**config.mk**
```make
export PLATFORM = ihp-sg13g2
export DESIGN_NAME = counter_updown_load
export DESIGN_NICKNAME = d
export VERILOG_FILES = /design/src/rtl/counter_updown_load.sv
export SDC_FILE = /design/constraint.sdc
export NUM_CORES = 1
export LEC_CHECK = 0
export BUFFER_PORTS_ARGS = -buffer_cell sg13g2_buf_2
export CAP_MARGIN = 0
export CELL_PAD_IN_SITES_DETAIL_PLACEMENT = 0
export CELL_PAD_IN_SITES_GLOBAL_PLACEMENT = 1
export CORE_AREA = 18 18 81 84
export DETAILED_ROUTE_END_ITERATION = 16
export DIE_AREA = 0 0 99 102
export GPL_ROUTABILITY_DRIVEN = 0
export GPL_TIMING_DRIVEN = 0
export HOLD_SLACK_MARGIN = 0.1
export PLACE_DENSITY_LB_ADDON = 0.1
export REMOVE_ABC_BUFFERS = 1
export SLEW_MARGIN = 15
export SYNTH_ARGS = -nofsm -noshare
export SYNTH_HDL_FRONTEND = slang
export SYNTH_SLANG_ARGS = --single-unit
```
**constraint.sdc**
```tcl
create_clock -name clk -period 1.7 [get_ports clk]
set_clock_uncertainty 0.2 [all_clocks]
set_input_delay 0.085 -clock clk [delete_from_list [all_inputs] [get_ports clk]]
set_output_delay 0.085 -clock clk [all_outputs]
set_load 0.005 [all_outputs]
```
**src/rtl/counter_updown_load.sv**
```systemverilog
// counter_updown_load: loadable up/down counter with wrap/saturate and sticky overflow
module counter_updown_load #(
  parameter int WIDTH   = 4,
  parameter int MAX_VAL = 2**WIDTH-1
) (
  input  logic             clk,
  input  logic             rst_n,
  input  logic             en,
  input  logic             load,
  input  logic [WIDTH-1:0] d,
  input  logic             up,
  input  logic             sat,
  input  logic             ovf_clr,
  output logic [WIDTH-1:0] q,
  output logic             tc,
  output logic             ovf
);
  localparam logic [WIDTH-1:0] MAX = WIDTH'(MAX_VAL);
  logic             at_max, at_zero, boundary;
  logic [WIDTH-1:0] q_next;
  // Boundary detection and next count; compares against MAX so no reliance on 2**WIDTH rollover
  always_comb begin
    at_max   = q == MAX;
    at_zero  = q == '0;
    tc       = up ? at_max : at_zero;
    boundary = !load && en && tc;
    q_next   = load ? (d > MAX ? MAX : d) :
               !en  ? q :
               up   ? (at_max  ? (sat ? q : '0)  : q + 1'b1) :
                      (at_zero ? (sat ? q : MAX) : q - 1'b1);
  end
  // Count register and sticky overflow; a boundary event beats a simultaneous clear
  always_ff @(posedge clk or negedge rst_n) begin
    if (!rst_n) begin
      q   <= '0;
      ovf <= 1'b0;
    end else begin
      q   <= q_next;
      ovf <= boundary | (ovf & !ovf_clr);
    end
  end
endmodule
```
* After elaboration in Yosys (flattened, before gate mapping)
Index checks and enable logic that the tools add are counted.
** Word-level totals
- Register bits after elaboration :: 5
- Bits in read-only memories :: 0
- Bits of input ports :: 11
- Bits in writable memories :: 0
- Output and inout bits :: 6
- Memories :: 0
- Latch bits :: 0
- Word-level logic and storage cells :: 24
** Cells by class
- Reductions and logical operators :: 7
- Shifts and indexed selects :: 0
- Multiply operators :: 0
- Bitwise gates (word level) :: 2
- $add $sub $neg :: 2
- Order comparisons :: 0
- Eq/ne operators :: 3
- Multiplexer cells :: 8
- Divide/modulo/power cells :: 0
** Operator list (number)
- 2-to-1 mux 4 bit :: 7
- inequality test 4 bit (second input constant) :: 2
- adder 4 x 1 -> 4 bit (second input constant) :: 1
- equality test 4 bit (second input constant) :: 1
- zero test 4 bit :: 1
- subtractor 4 x 1 -> 4 bit (second input constant) :: 1
- AND reduction 3 bit :: 1
- logical AND 1 bit :: 2
- zero test 1 bit :: 2
- nonzero test 2 bit :: 1
- AND 1 bit :: 1
- 2-to-1 mux 1 bit :: 1
- bitwise OR 1 bit :: 1

* Longest topological paths before layout
Gate-level depths: netlist of run 1.
- Depth after elaboration :: 5
- Gate-level depth with buffers :: 5
- Gate-level depth less buffers :: 4

* Worst setup path before layout of run 1
OpenSTA, ideal clock, no wires.
- Path type :: register to register
- Start :: register q[0]
- End :: register q[3]
- Period minus slack after synthesis :: 1092 ps
- Setup slack :: 608 ps
- Arrival time :: 774 ps
- Library setup time :: 117 ps
- Required time :: 1383 ps
- Stages on the path, launching flop included :: 5
- Buffers on the path :: 0
- Cell sequence :: dfrbpq_1 nor4_2 nand2_1 a221oi_1 mux2_1
** On the way
- Cells in the longest elaborated chain, start to end :: 5
- Elaborated cells between the ends (all ways) :: 12
- Those cells by class :: add/sub (2); eq/ne (3); mux (5); reduce/logical (2)
** Ends and longest elaborated chain
- from (decl) :: line 14 : output logic [WIDTH-1:0] q,
- from (signal assigned) :: line 38 : q <= q_next;
- subtractor 4 x 1 -> 4 bit, or another cell as far along :: line 30 : (at_zero ? (sat ? q : MAX) : q - 1'b1);
- 2-to-1 mux 4 bit, on equally long branches :: line 30, 29
- 2-to-1 mux 4 bit :: line 29 : up ? (at_max ? (sat ? q : '0) : q + 1'b1) :
- 2-to-1 mux 4 bit :: line 28 : !en ? q :
- 2-to-1 mux 4 bit :: line 27 : q_next = load ? (d > MAX ? MAX : d) :
Parallel ways exist; a longest one is shown, timed or not. The select of a mux whose other input is x is not followed.
A chain may end at the register's enable or synchronous reset.

* Worst setup path after layout of run 1
- Start :: input d[1]
- End :: register q[1]
** On the way
- Cells in the longest elaborated chain, start to end :: 1
** Ends and longest elaborated chain
- from (decl) :: line 10 : input logic [WIDTH-1:0] d,
- 2-to-1 mux 4 bit :: line 27
Every way passes these cells.

==> results of run 1 <==
## worst paths after layout
| check | startpoint | endpoint | cells past startpoint |
|---|---|---|---|
| worst max-delay path | d[1] | q[1] | 6 |
| worst min-delay path | up | q[2] | 5 |
| worst max register to register | q[1] | q[1] | 5 |
| worst min register to register | q[2] | q[2] | 3 |
| max in group asynchronous | rst_n | ovf | 2 |
| min in group asynchronous | rst_n | q[1] | 2 |
## flip-flops by register name, indices dropped and copies added, names as in the netlist
| signal | flops |
|---|---|
| q | 4 |
| ovf | 1 |
## per-layer routing
metal	vias up	wire length, um	global-route usage [%]
Metal2	185	922	6.39
Metal4	0	0	0
Metal3	0	791	4.38
Metal5	-	0	0
Metal1	235	-	-
## cells in the final DEF, fill, tap and decap left out, drive strengths merged
cell / instances
nand3b: 1
nor2: 3
nor3: 1
a22oi: 2
inv: 4
nor4: 2
a21o: 1
nand3: 2
a221oi: 2
dfrbpq: 5
o21ai: 3
mux2: 2
nand2: 4
dlygate4sd3: 13
xor2: 1
nand2b: 2
a21oi: 1
or2: 2
and2: 2
and4: 1
nor2b: 2
xnor2: 1
nand4: 2
buf: 20
## power groups by stage
stage	Sequential (mW)	Clock [mW]	Combinational, mW
floorplan	0.193	0	0.0396
global placement	0.197	0	0.0738
detailed placement	0.197	0	0.0732
CTS	0.196	0.0681	0.101
global route	0.200	0.0748	0.111
finish	0.196	0.0671	0.100
## worst min-delay path: cells and delay by family
family / cells / cell delay [ns]
AOI/OAI and AO/OA: 1 / 0.07
and+or+nand+nor: 3 / 0.19
buffers and inverters: 1 / 0.08
## through the flow
stage	std cells	utilization [%]
2_1_floorplan	45	-
3_3_place_gp	61	20.1
3_5_place_dp	62	20.3
4_1_cts	79	26.4
5_1_grt	79	26.5
6_report	79	26.5
## logic make-up (layout without fill, tap and decap cells)
| kind of cell | count (synthesis) | count (layout) | share of synthesized area [%] |
|---|---|---|---|
| muxes | 2 | 2 | 5.63 |
| AOI/OAI and AO/OA | 9 | 9 | 14.7 |
| xor gates and xnor gates | 2 | 2 | 4.29 |
| buffers and inverters | 4 | 37 | 4.56 |
| DFF | 5 | 5 | 36.2 |
| and+or+nand+nor | 24 | 24 | 34.6 |
## cell type report
class                           instances  area [um2]
Fill cell                             302        2950
Multi-Input combinational cell         37         401
Timing Repair Buffer                   30         365
Sequential cell                         5         247
Clock buffer                            3        27.2
Inverter                                3        16.3
Clock inverter                          1        5.44
## timing repair
item                       CTS  global route
hold buffers                13             0
setup endpoints to repair    0             2
gates resized for setup      0             1
hold endpoints to repair    10             0
setup buffers                0             0
==> reports/qor.txt, run 1 <==
Antenna violations before repair -> 0
Setup TNS -> 0 ns
CP peak stage delay -> 0.40 ns
Worst-Skew Late Latency -> 0.14 ns
Pins over their fanout limit -> 0
Gr usage total -> 2.65%
Max_slew headroom -> 89.9%
Peak supply drop -> 0.000507 V
Buf/Inv on CP -> 4
Cell taking the most area after synthesis -> dfrbpq_1
Vias -> 420
Warnings from Yosys -> 1
Largest net degree at the start of global routing -> 9
Share of cells above drive strength 1 -> 29.1%
Vias in the first global route -> 484
Max Slew Vio Count -> 0
Ant diodes -> 0
Sequential area share after synthesis -> 36.2%
Final #Nets -> 91
Mapped Area -> 677 um2
Switching pwr -> 0.0820 mW
Clock buffer depth -> 2
Synth cell types -> 25
Slack of the critical path -> 0.0585 ns
PwrDens -> 342 nW/um2
Hold slack final -> 0.143 ns
Die H -> 102 um
Gate Count Post-Synth -> 46
Final Hold Fails -> 0
Most Frequent Cell on Critical Path -> dlygate4sd3_1
Final setup viols -> 0
Port bufs -> 16
Area share of the largest cell type after synthesis -> 36.2%
First-pass GRT wire length -> 2900 um
FP Rows -> 17
Worst-path maximum fanout -> 1
Via density -> 5.32
Cell leakage power -> 186 nW
Routed len/inst -> 21.7 um
Clock share of power -> 18.5%
CP Data Required Time -> 1.53 ns
Die area -> 10100 um2
Status -> completed
# clock sinks -> 5
Ranking of synthesized cells by area -> dfrbpq_1, a221oi_1, nand2_1
Min cycle time layout -> 1.64 ns
Worst Path Arrival -> 1.47 ns
Routed wire length -> 1710 um
Post-route DRC -> 0
GRT overflow -> 0
CTS tree -> done
CP max-delay cell -> dlygate4sd3_1
Clock transition at path regs -> 0.04 ns
Main synth FF type -> dfrbpq_1
Crit path max-delay family -> buffers and inverters
Antenna-violating nets left -> 0
R2r setup slk -> 0.10 ns
CP Launch Type -> input port
Tap Cells -> 0
Combinational power share -> 27.5%
Worst hold path class -> in2reg
F_max -> 0.609 GHz
Final Cycle Share -> 96.6%
#FFs+latches synth -> 5
DIE WIDTH -> 99 um
Worst-path cell chain -> dlygate4sd3_1 > buf_2 > a22oi_1 > dlygate4sd3_1 > nand4_1 > dlygate4sd3_1
Worst-Margin Slew -> 0.253 ns
Inserted Clock Buffers -> 3
Iteration-0 DRC Markers -> 19
H-tree levels -> 1
Most instantiated cells after synthesis -> dfrbpq_1, nand2_1, inv_1, nor2_1, o21ai_1
Post-route cell area -> 1060 um2
DRT Pass-1 Iters -> 3
Syn_area_per_cell -> 14.7 um2
CTS root buffer -> buf_2
Critical path class -> in2reg
Area delta synth->final -> 56.8%
Sequential power share -> 54.0%
Area after DPL -> 815 um2
CORE AREA -> 4010 um2
Switching share of total power -> 22.6%
Starting Density -> 16.9%
MaxCap Viol Count -> 0
RSZ-0062 raised after global routing -> no
Cell internal pwr -> 0.281 mW
Pre-CTS setup slack -> 0.469 ns
Total power -> 0.364 mW
Count leader, synth -> dfrbpq_1
Crit. End Element -> flip-flop
I/O pin count -> 17
No activity file was read; power rests on OpenSTA's default activity.
==> run 2, diff against run 1 <==
--- a/config.mk
+++ b/config.mk
@@ -7,9 +7,10 @@
 export LEC_CHECK = 0
 export BUFFER_PORTS_ARGS = -buffer_cell sg13g2_buf_2
 export CAP_MARGIN = 0
-export CELL_PAD_IN_SITES_DETAIL_PLACEMENT = 0
+export CELL_PAD_IN_SITES_DETAIL_PLACEMENT = 1
 export CELL_PAD_IN_SITES_GLOBAL_PLACEMENT = 1
 export CORE_AREA = 18 18 81 84
+export CTS_CLUSTER_DIAMETER = 120
 export DETAILED_ROUTE_END_ITERATION = 16
 export DIE_AREA = 0 0 99 102
 export GPL_ROUTABILITY_DRIVEN = 0
==> run 2 against run 1 <==
  * Worst setup slack better by 0.086 ns
  * Global-route usage rose by 0.13 points
  * Die area is the same
  * Fmax up 5.5%
  * First-iteration DRC count decreased by 68%
  * Hold slack worse by 0.046 ns
  * Non-clock buffer count down 2
  * Sequential cell count unchanged
  * Sequential power is essentially flat
  * Wire length up 7.2%
  * Via count is 0.71% lower
  * Critical path depth decreased by 1
  * Critical endpoint is now q[3]
  * Highest routed layer is now Metal4
==> reports/qor.txt, run 2 (same netlist as run 1, synthesis figures left out) <==
Status -> completed
Hold path start -> up
Final Cycle Share -> 91.5% (-5.1 points)
Worst hold path class -> in2reg
Crit. End Element -> flip-flop
Hold slack final -> 0.0971 ns (-0.0459 ns)
MaxCap Viol Count -> 0 (unchanged)
DP Wirelength -> 1410 um
CP Launch Type -> flip-flop
I/O pin count -> 17 (unchanged)
Hold path endpoint -> q[1]
Setup TNS -> 0 ns (unchanged)
Cell count after placement -> 62 (unchanged)
Hold Path Stages -> 4 (-1)
Largest net degree at the start of global routing -> 9 (unchanged)
Routed wire length -> 1840 um (+7.2%)
Worst Path Arrival -> 1.39 ns (-0.08 ns)
Biggest regs -> q x4, ovf x1
Area delta synth->final -> 51.7%
Routed len/inst -> 23.9 um (+10%)
CTS root buffer -> buf_2
Critical path class -> reg2reg
FP Rows -> 17 (unchanged)
PostCTS Resize Cnt -> 0 (unchanged)
Antenna violations before repair -> 0 (unchanged)
# clock sinks -> 5 (unchanged)
Via density -> 5.42 (+1.9%)
DIE WIDTH -> 99 um (unchanged)
Min cycle time layout -> 1.56 ns (-0.0862 ns)
Metal3 wire len -> 825 um (+4.3%)
Iteration-0 DRC Markers -> 6 (-13)
Commonest non-fill, non-tap cell in the layout -> buf_2
Post-route cell area -> 1030 um2 (-3.2%)
Slack of the critical path -> 0.145 ns (+0.0862 ns)
Worst-path maximum fanout -> 7 (+6)
Die H -> 102 um (unchanged)
Worst r2r src -> q[0]
Number of flip-flops in the largest register -> 4 (unchanged)
Die area -> 10100 um2 (unchanged)
Peak supply drop -> 0.000566 V (+12%)
Starting Density -> 16.9% (unchanged)
Pins over their fanout limit -> 0 (unchanged)
Max Slew Vio Count -> 0 (unchanged)
Largest Register -> q
Antenna-violating nets left -> 0 (unchanged)
Ant diodes -> 0 (unchanged)
Gr usage total -> 2.77% (+0.13 points)
F_max -> 0.643 GHz (+5.5%)
Clock buffer depth -> 2 (unchanged)
Final Hold Fails -> 0 (unchanged)
Metal4 Routed Length -> 15 um (+15 um)
Wl on Metal2 -> 996 um (+8.0%)
Worst-Margin Slew -> 0.244 ns (-0.00914 ns)
Finished Layout Cells -> 77 (-2.5%)
Max_slew headroom -> 90.3% (+0.36 points)
DRT Pass-1 Iters -> 4 (+1)
Clock transition at path regs -> 0.04 ns (about the same)
Final setup viols -> 0 (unchanged)
Final #Nets -> 89 (-2.2%)
Most frequent cells in the layout -> buf_2, dlygate4sd3_1, dfrbpq_1
Area after DPL -> 815 um2 (unchanged)
R2R cell count -> 5 (unchanged)
Port bufs -> 16 (unchanged)
Worst-Skew Late Latency -> 0.15 ns (about the same)
R2r setup slk -> 0.14 ns (+0.04 ns)
CP Data Required Time -> 1.53 ns (about the same)
Reg2Reg Capture Point -> q[3]
Pre-CTS setup slack -> 0.469 ns (-0.000238 ns)
Share of cells above drive strength 1 -> 28.6% (-0.54 points)
Inserted Clock Buffers -> 3 (unchanged)
PwrDens -> 347 nW/um2 (+1.4%)
CORE AREA -> 4010 um2 (unchanged)
Post-route DRC -> 0 (unchanged)
First-pass GRT wire length -> 3010 um (+3.7%)
Tap Cells -> 0 (unchanged)
Vias -> 417 (-0.71%)
Cell leakage power -> 185 nW (-0.47%)
GRT overflow -> 0 (unchanged)
CTS tree -> done
Vias in the first global route -> 479 (-1.0%)
H-tree levels -> 1 (unchanged)
RSZ-0062 raised after global routing -> no
[run 2: cell types whose count changed in the layout (fill, tap and decap cells not counted), sizes merged]
| cell | before | now |
|---|---|---|
| dlygate4sd3 | 13 | 11 |
[run 2: routing by layer]
layer	vias up	GRT usage [%]	share of wire, %
Metal2	183	6.77	54
Metal3	2	4.53	45
Metal4	0	0	0.82
Metal5	-	0	0
Metal1	232	-	-
[run 2: worst max-delay path, cell delays in order, from the launching register on]
cell and delay (ns):
dfrbpq_1 0.25, nor4_2 0.25, nand2_1 0.10, a221oi_1 0.15, mux2_1 0.12, dlygate4sd3_1 0.36
[run 2: how the worst max path moves through the flow]
stage	from	end	slack, ns	cells past startpoint
2_1_floorplan	q[0]	q[3]	0.61	4
3_5_place_dp	q[0]	q[1]	0.47	4
6_report	q[0]	q[3]	0.14	5
5_1_grt	q[0]	q[3]	0.003	5
4_1_cts	q[0]	q[3]	0.09	5
3_3_place_gp	q[0]	q[3]	0.47	4
[run 2: timing repair]
item / in CTS / in global routing
endpoints found under the setup margin: 0 / 1
hold buffers: 11 / 0
hold endpoints to repair: 10 / 0
setup buffers: 0 / 0
[run 2: area by class of cell]
type | instances | area, um2
flip-flops and latches | 5 | 245
inverters | 3 | 16.3
repair buffers | 28 | 332
clock inverters | 1 | 5.44
fillers | 312 | 2980
clock buffers | 3 | 27.2
multi-input cells | 37 | 401
[run 2: stage by stage]
stage | util [%] | total power, mW
2_1_floorplan | - | 0.232
3_3_place_gp | 20.1 | 0.271
3_5_place_dp | 20.3 | 0.271
4_1_cts | 25.6 | 0.360
5_1_grt | 25.6 | 0.381
6_report | 25.6 | 0.357
[run 2: where the power goes]
part | switching [mW] | internal (mW)
sequential | 0.0168 | 0.178
clock | 0.0333 | 0.0364
combinational | 0.0338 | 0.0583
total | 0.0839 | 0.273
==> run 3, diff against run 2 <==
--- a/config.mk
+++ b/config.mk
@@ -5,6 +5,7 @@
 export SDC_FILE = /design/constraint.sdc
 export NUM_CORES = 1
 export LEC_CHECK = 0
+export ABC_AREA = 1
 export BUFFER_PORTS_ARGS = -buffer_cell sg13g2_buf_2
 export CAP_MARGIN = 0
 export CELL_PAD_IN_SITES_DETAIL_PLACEMENT = 1
==> run 3 against run 2 <==
  * Final area grew 10%
  * Hold slack improved by 0.013 ns
  * Worst setup slack got worse by 0.047 ns
  * Combinational power rose by 45%
  * Synthesized area down 2.4%
  * Via count grew 9.4%
  * Utilization grew 2.6 points
  * First-iteration DRC count rose to 3.5 times the previous value
  * Highest routed layer is now Metal3
  * Count of clock-buffer cells in the layout unchanged
  * Wire length shrank 0.93%
  * Largest cell class is now buffers
  * Sequential cell count is the same
==> reports/qor.txt, run 3 <==
Status -> completed
Clock buffer depth -> 2 (unchanged)
Starting Density -> 16.5% (-0.41 points)
Cell taking the most area after synthesis -> dfrbpq_1
Die H -> 102 um (unchanged)
Max Slew Vio Count -> 0 (unchanged)
Most instantiated cells after synthesis -> nand2_1, nand3_1, nand2_2, dfrbpq_1
Post-route DRC -> 0 (unchanged)
CTS tree -> done
Worst-Margin Slew -> 0.194 ns (-0.0499 ns)
Largest Register -> q
Max_slew headroom -> 92.2% (+2.0 points)
Area after DPL -> 813 um2 (-0.22%)
Warnings from Yosys -> 1 (unchanged)
Clock transition at path regs -> 0.04 ns (about the same)
CTS root buffer -> buf_2
Filler cell count -> 308 (-1.3%)
Routed wire length -> 1820 um (-0.93%)
First-pass GRT wire length -> 3300 um (+9.6%)
Simple-Gate Fraction of Synth Area -> 49.2% (+15 points)
Post-route cell area -> 1130 um2 (+10%)
Post-synthesis mux area share -> 0% (-5.6 points)
PwrDens -> 359 nW/um2 (+3.3%)
Antenna-violating nets left -> 0 (unchanged)
Sequential area share after synthesis -> 37.1% (+0.89 points)
XOR/XNOR share of the synthesized area -> 0% (-4.3 points)
Setup Buffers After CTS -> 0 (unchanged)
Antenna violations before repair -> 0 (unchanged)
Iteration-0 DRC Markers -> 21 (+15)
Pins over their fanout limit -> 0 (unchanged)
Final Util -> 28.2% (+2.6 points)
Gr usage total -> 2.90% (+0.13 points)
Largest net degree at the start of global routing -> 9 (unchanged)
Port bufs -> 16 (unchanged)
I/O pin count -> 17 (unchanged)
Syn_area_per_cell -> 12.2 um2 (-17%)
Final #Nets -> 104 (+17%)
Mapped Area -> 660 um2 (-2.4%)
H-tree levels -> 1 (unchanged)
Worst Path Arrival -> 1.43 ns (+0.04 ns)
Area delta synth->final -> 71.4%
Synth cell types -> 13 (-48%)
Peak supply drop -> 0.00132 V (+130%)
Slack of the critical path -> 0.0973 ns (-0.0474 ns)
FP Rows -> 17 (unchanged)
Biggest regs -> q x4, ovf x1
Count leader, synth -> nand2_1
Inserted Clock Buffers -> 3 (unchanged)
DP Wirelength -> 1380 um (-2.1%)
RSZ-0062 raised after global routing -> no
GRT overflow -> 0 (unchanged)
CORE AREA -> 4010 um2 (unchanged)
#FFs+latches synth -> 5 (unchanged)
Ranking of synthesized cells by area -> dfrbpq_1, nand2_1, nand3_1
# clock sinks -> 5 (unchanged)
Gate Count Post-Synth -> 54 (+17%)
DRT Pass-1 Iters -> 2 (-2)
Final setup viols -> 0 (unchanged)
Complex-gate fraction of the synthesized area -> 8.24% (-6.5 points)
DIE WIDTH -> 99 um (unchanged)
Commonest non-fill, non-tap cell in the layout -> buf_2
Total power -> 0.406 mW (+14%)
Worst-Skew Late Latency -> 0.14 ns (about the same)
Ant diodes -> 0 (unchanged)
CP Launch Type -> input port
Largest family of logic cells by synthesized area -> simple AND/OR/NAND/NOR gates
Share of cells above drive strength 1 -> 32.6% (+4.0 points)
Pre-CTS setup slack -> 0.478 ns (+0.00944 ns)
Final Cycle Share -> 94.3% (+2.8 points)
Critical path class -> in2reg
F_max -> 0.624 GHz (-3.0%)
Die area -> 10100 um2 (unchanged)
Number of flip-flops in the largest register -> 4 (unchanged)
Most frequent cells in the layout -> buf_2, dlygate4sd3_1, nand2_1
Final Hold Fails -> 0 (unchanged)
Via density -> 4.96 (-8.5%)
Crit. End Element -> flip-flop
Main synth FF type -> dfrbpq_1
Routed len/inst -> 19.8 um (-17%)
Setup TNS -> 0 ns (unchanged)
Min cycle time layout -> 1.60 ns (+0.0474 ns)
Tap Cells -> 0 (unchanged)
Area share of the largest cell type after synthesis -> 37.1% (+0.89 points)
Vias in the first global route -> 566 (+18%)
Cell leakage power -> 180 nW (-2.8%)
Worst hold path class -> in2reg
Vias -> 456 (+9.4%)
MaxCap Viol Count -> 0 (unchanged)
CP Data Required Time -> 1.53 ns (about the same)
Worst-path maximum fanout -> 1 (-6)
[run 3: cell count changes in the layout (fill, tap and decap cells not counted), sizes merged, moves of 3 or more]
cell	previous run	this run
nand3	2	10
inv	4	7
dlygate4sd3	11	17
nand2	4	21
[run 3: per-stage QoR]
stage / cells / hold slack [ns]
2_1_floorplan: 54 / -0.0341
3_3_place_gp: 70 / 0.0412
3_5_place_dp: 71 / 0.0450
4_1_cts: 93 / 0.110
5_1_grt: 92 / 0.159
6_report: 92 / 0.110
[run 3: worst paths after layout]
check                           depth (start not counted)  endpoint   from  slack [ns]
worst max-delay path                                    8      q[2]   d[2]         0.1
worst min-delay path                                    6      q[3]    sat        0.11
worst max register to register                          9      q[0]   q[0]        0.17
worst min register to register                          2      q[1]   q[1]        0.15
max in group asynchronous                               2      q[0]  rst_n        0.96
min in group asynchronous                               2      q[3]  rst_n        0.32
[run 3: worst max-delay path, stage by stage]
cell	delay (ns)
dlygate4sd3_1	0.35
buf_2	0.07
nand2_1	0.04
dlygate4sd3_1	0.38
nand2_1	0.04
nand2_1	0.04
dlygate4sd3_1	0.38
nand2_1	0.04
[run 3: power breakdown]
group	switching [mW]	total, mW	internal (mW)
clock network	0.0303	0.0668	0.0364
registers	0.0189	0.206	0.187
logic	0.0535	0.134	0.0802
total	0.103	0.406	0.303
[run 3: per-layer routing]
metal / track usage [%] / wire length, um / up-vias
Metal3: 4.94 / 851 / 0
Metal1: - / - / 255
Metal4: 0 / 0 / 0
Metal2: 6.82 / 969 / 201
Metal5: 0 / 0 / -
[run 3: cells by family (layout without fill, tap and decap cells)]
kind of cell | count (synthesis) | in the layout
flops | 5 | 5
simple gates | 37 | 37
buf+inv | 6 | 44
compound gates | 6 | 6
[run 3: cell type report]
type	count	area [um2]	area share [%]
inverter	6	36.3	3.21
timing repair buffer	34	435	38.5
clock buffer	3	27.2	2.40
clock inverter	1	5.44	0.481
multi-input combinational	43	379	33.5
sequential	5	249	22.0
[run 3: what timing repair did]
item / 4_1_cts / 5_1_grt
resized for setup: 0 / 3
setup endpoints to repair: 0 / 4
endpoints found under the hold margin: 10 / 0
hold buffers: 18 / 0
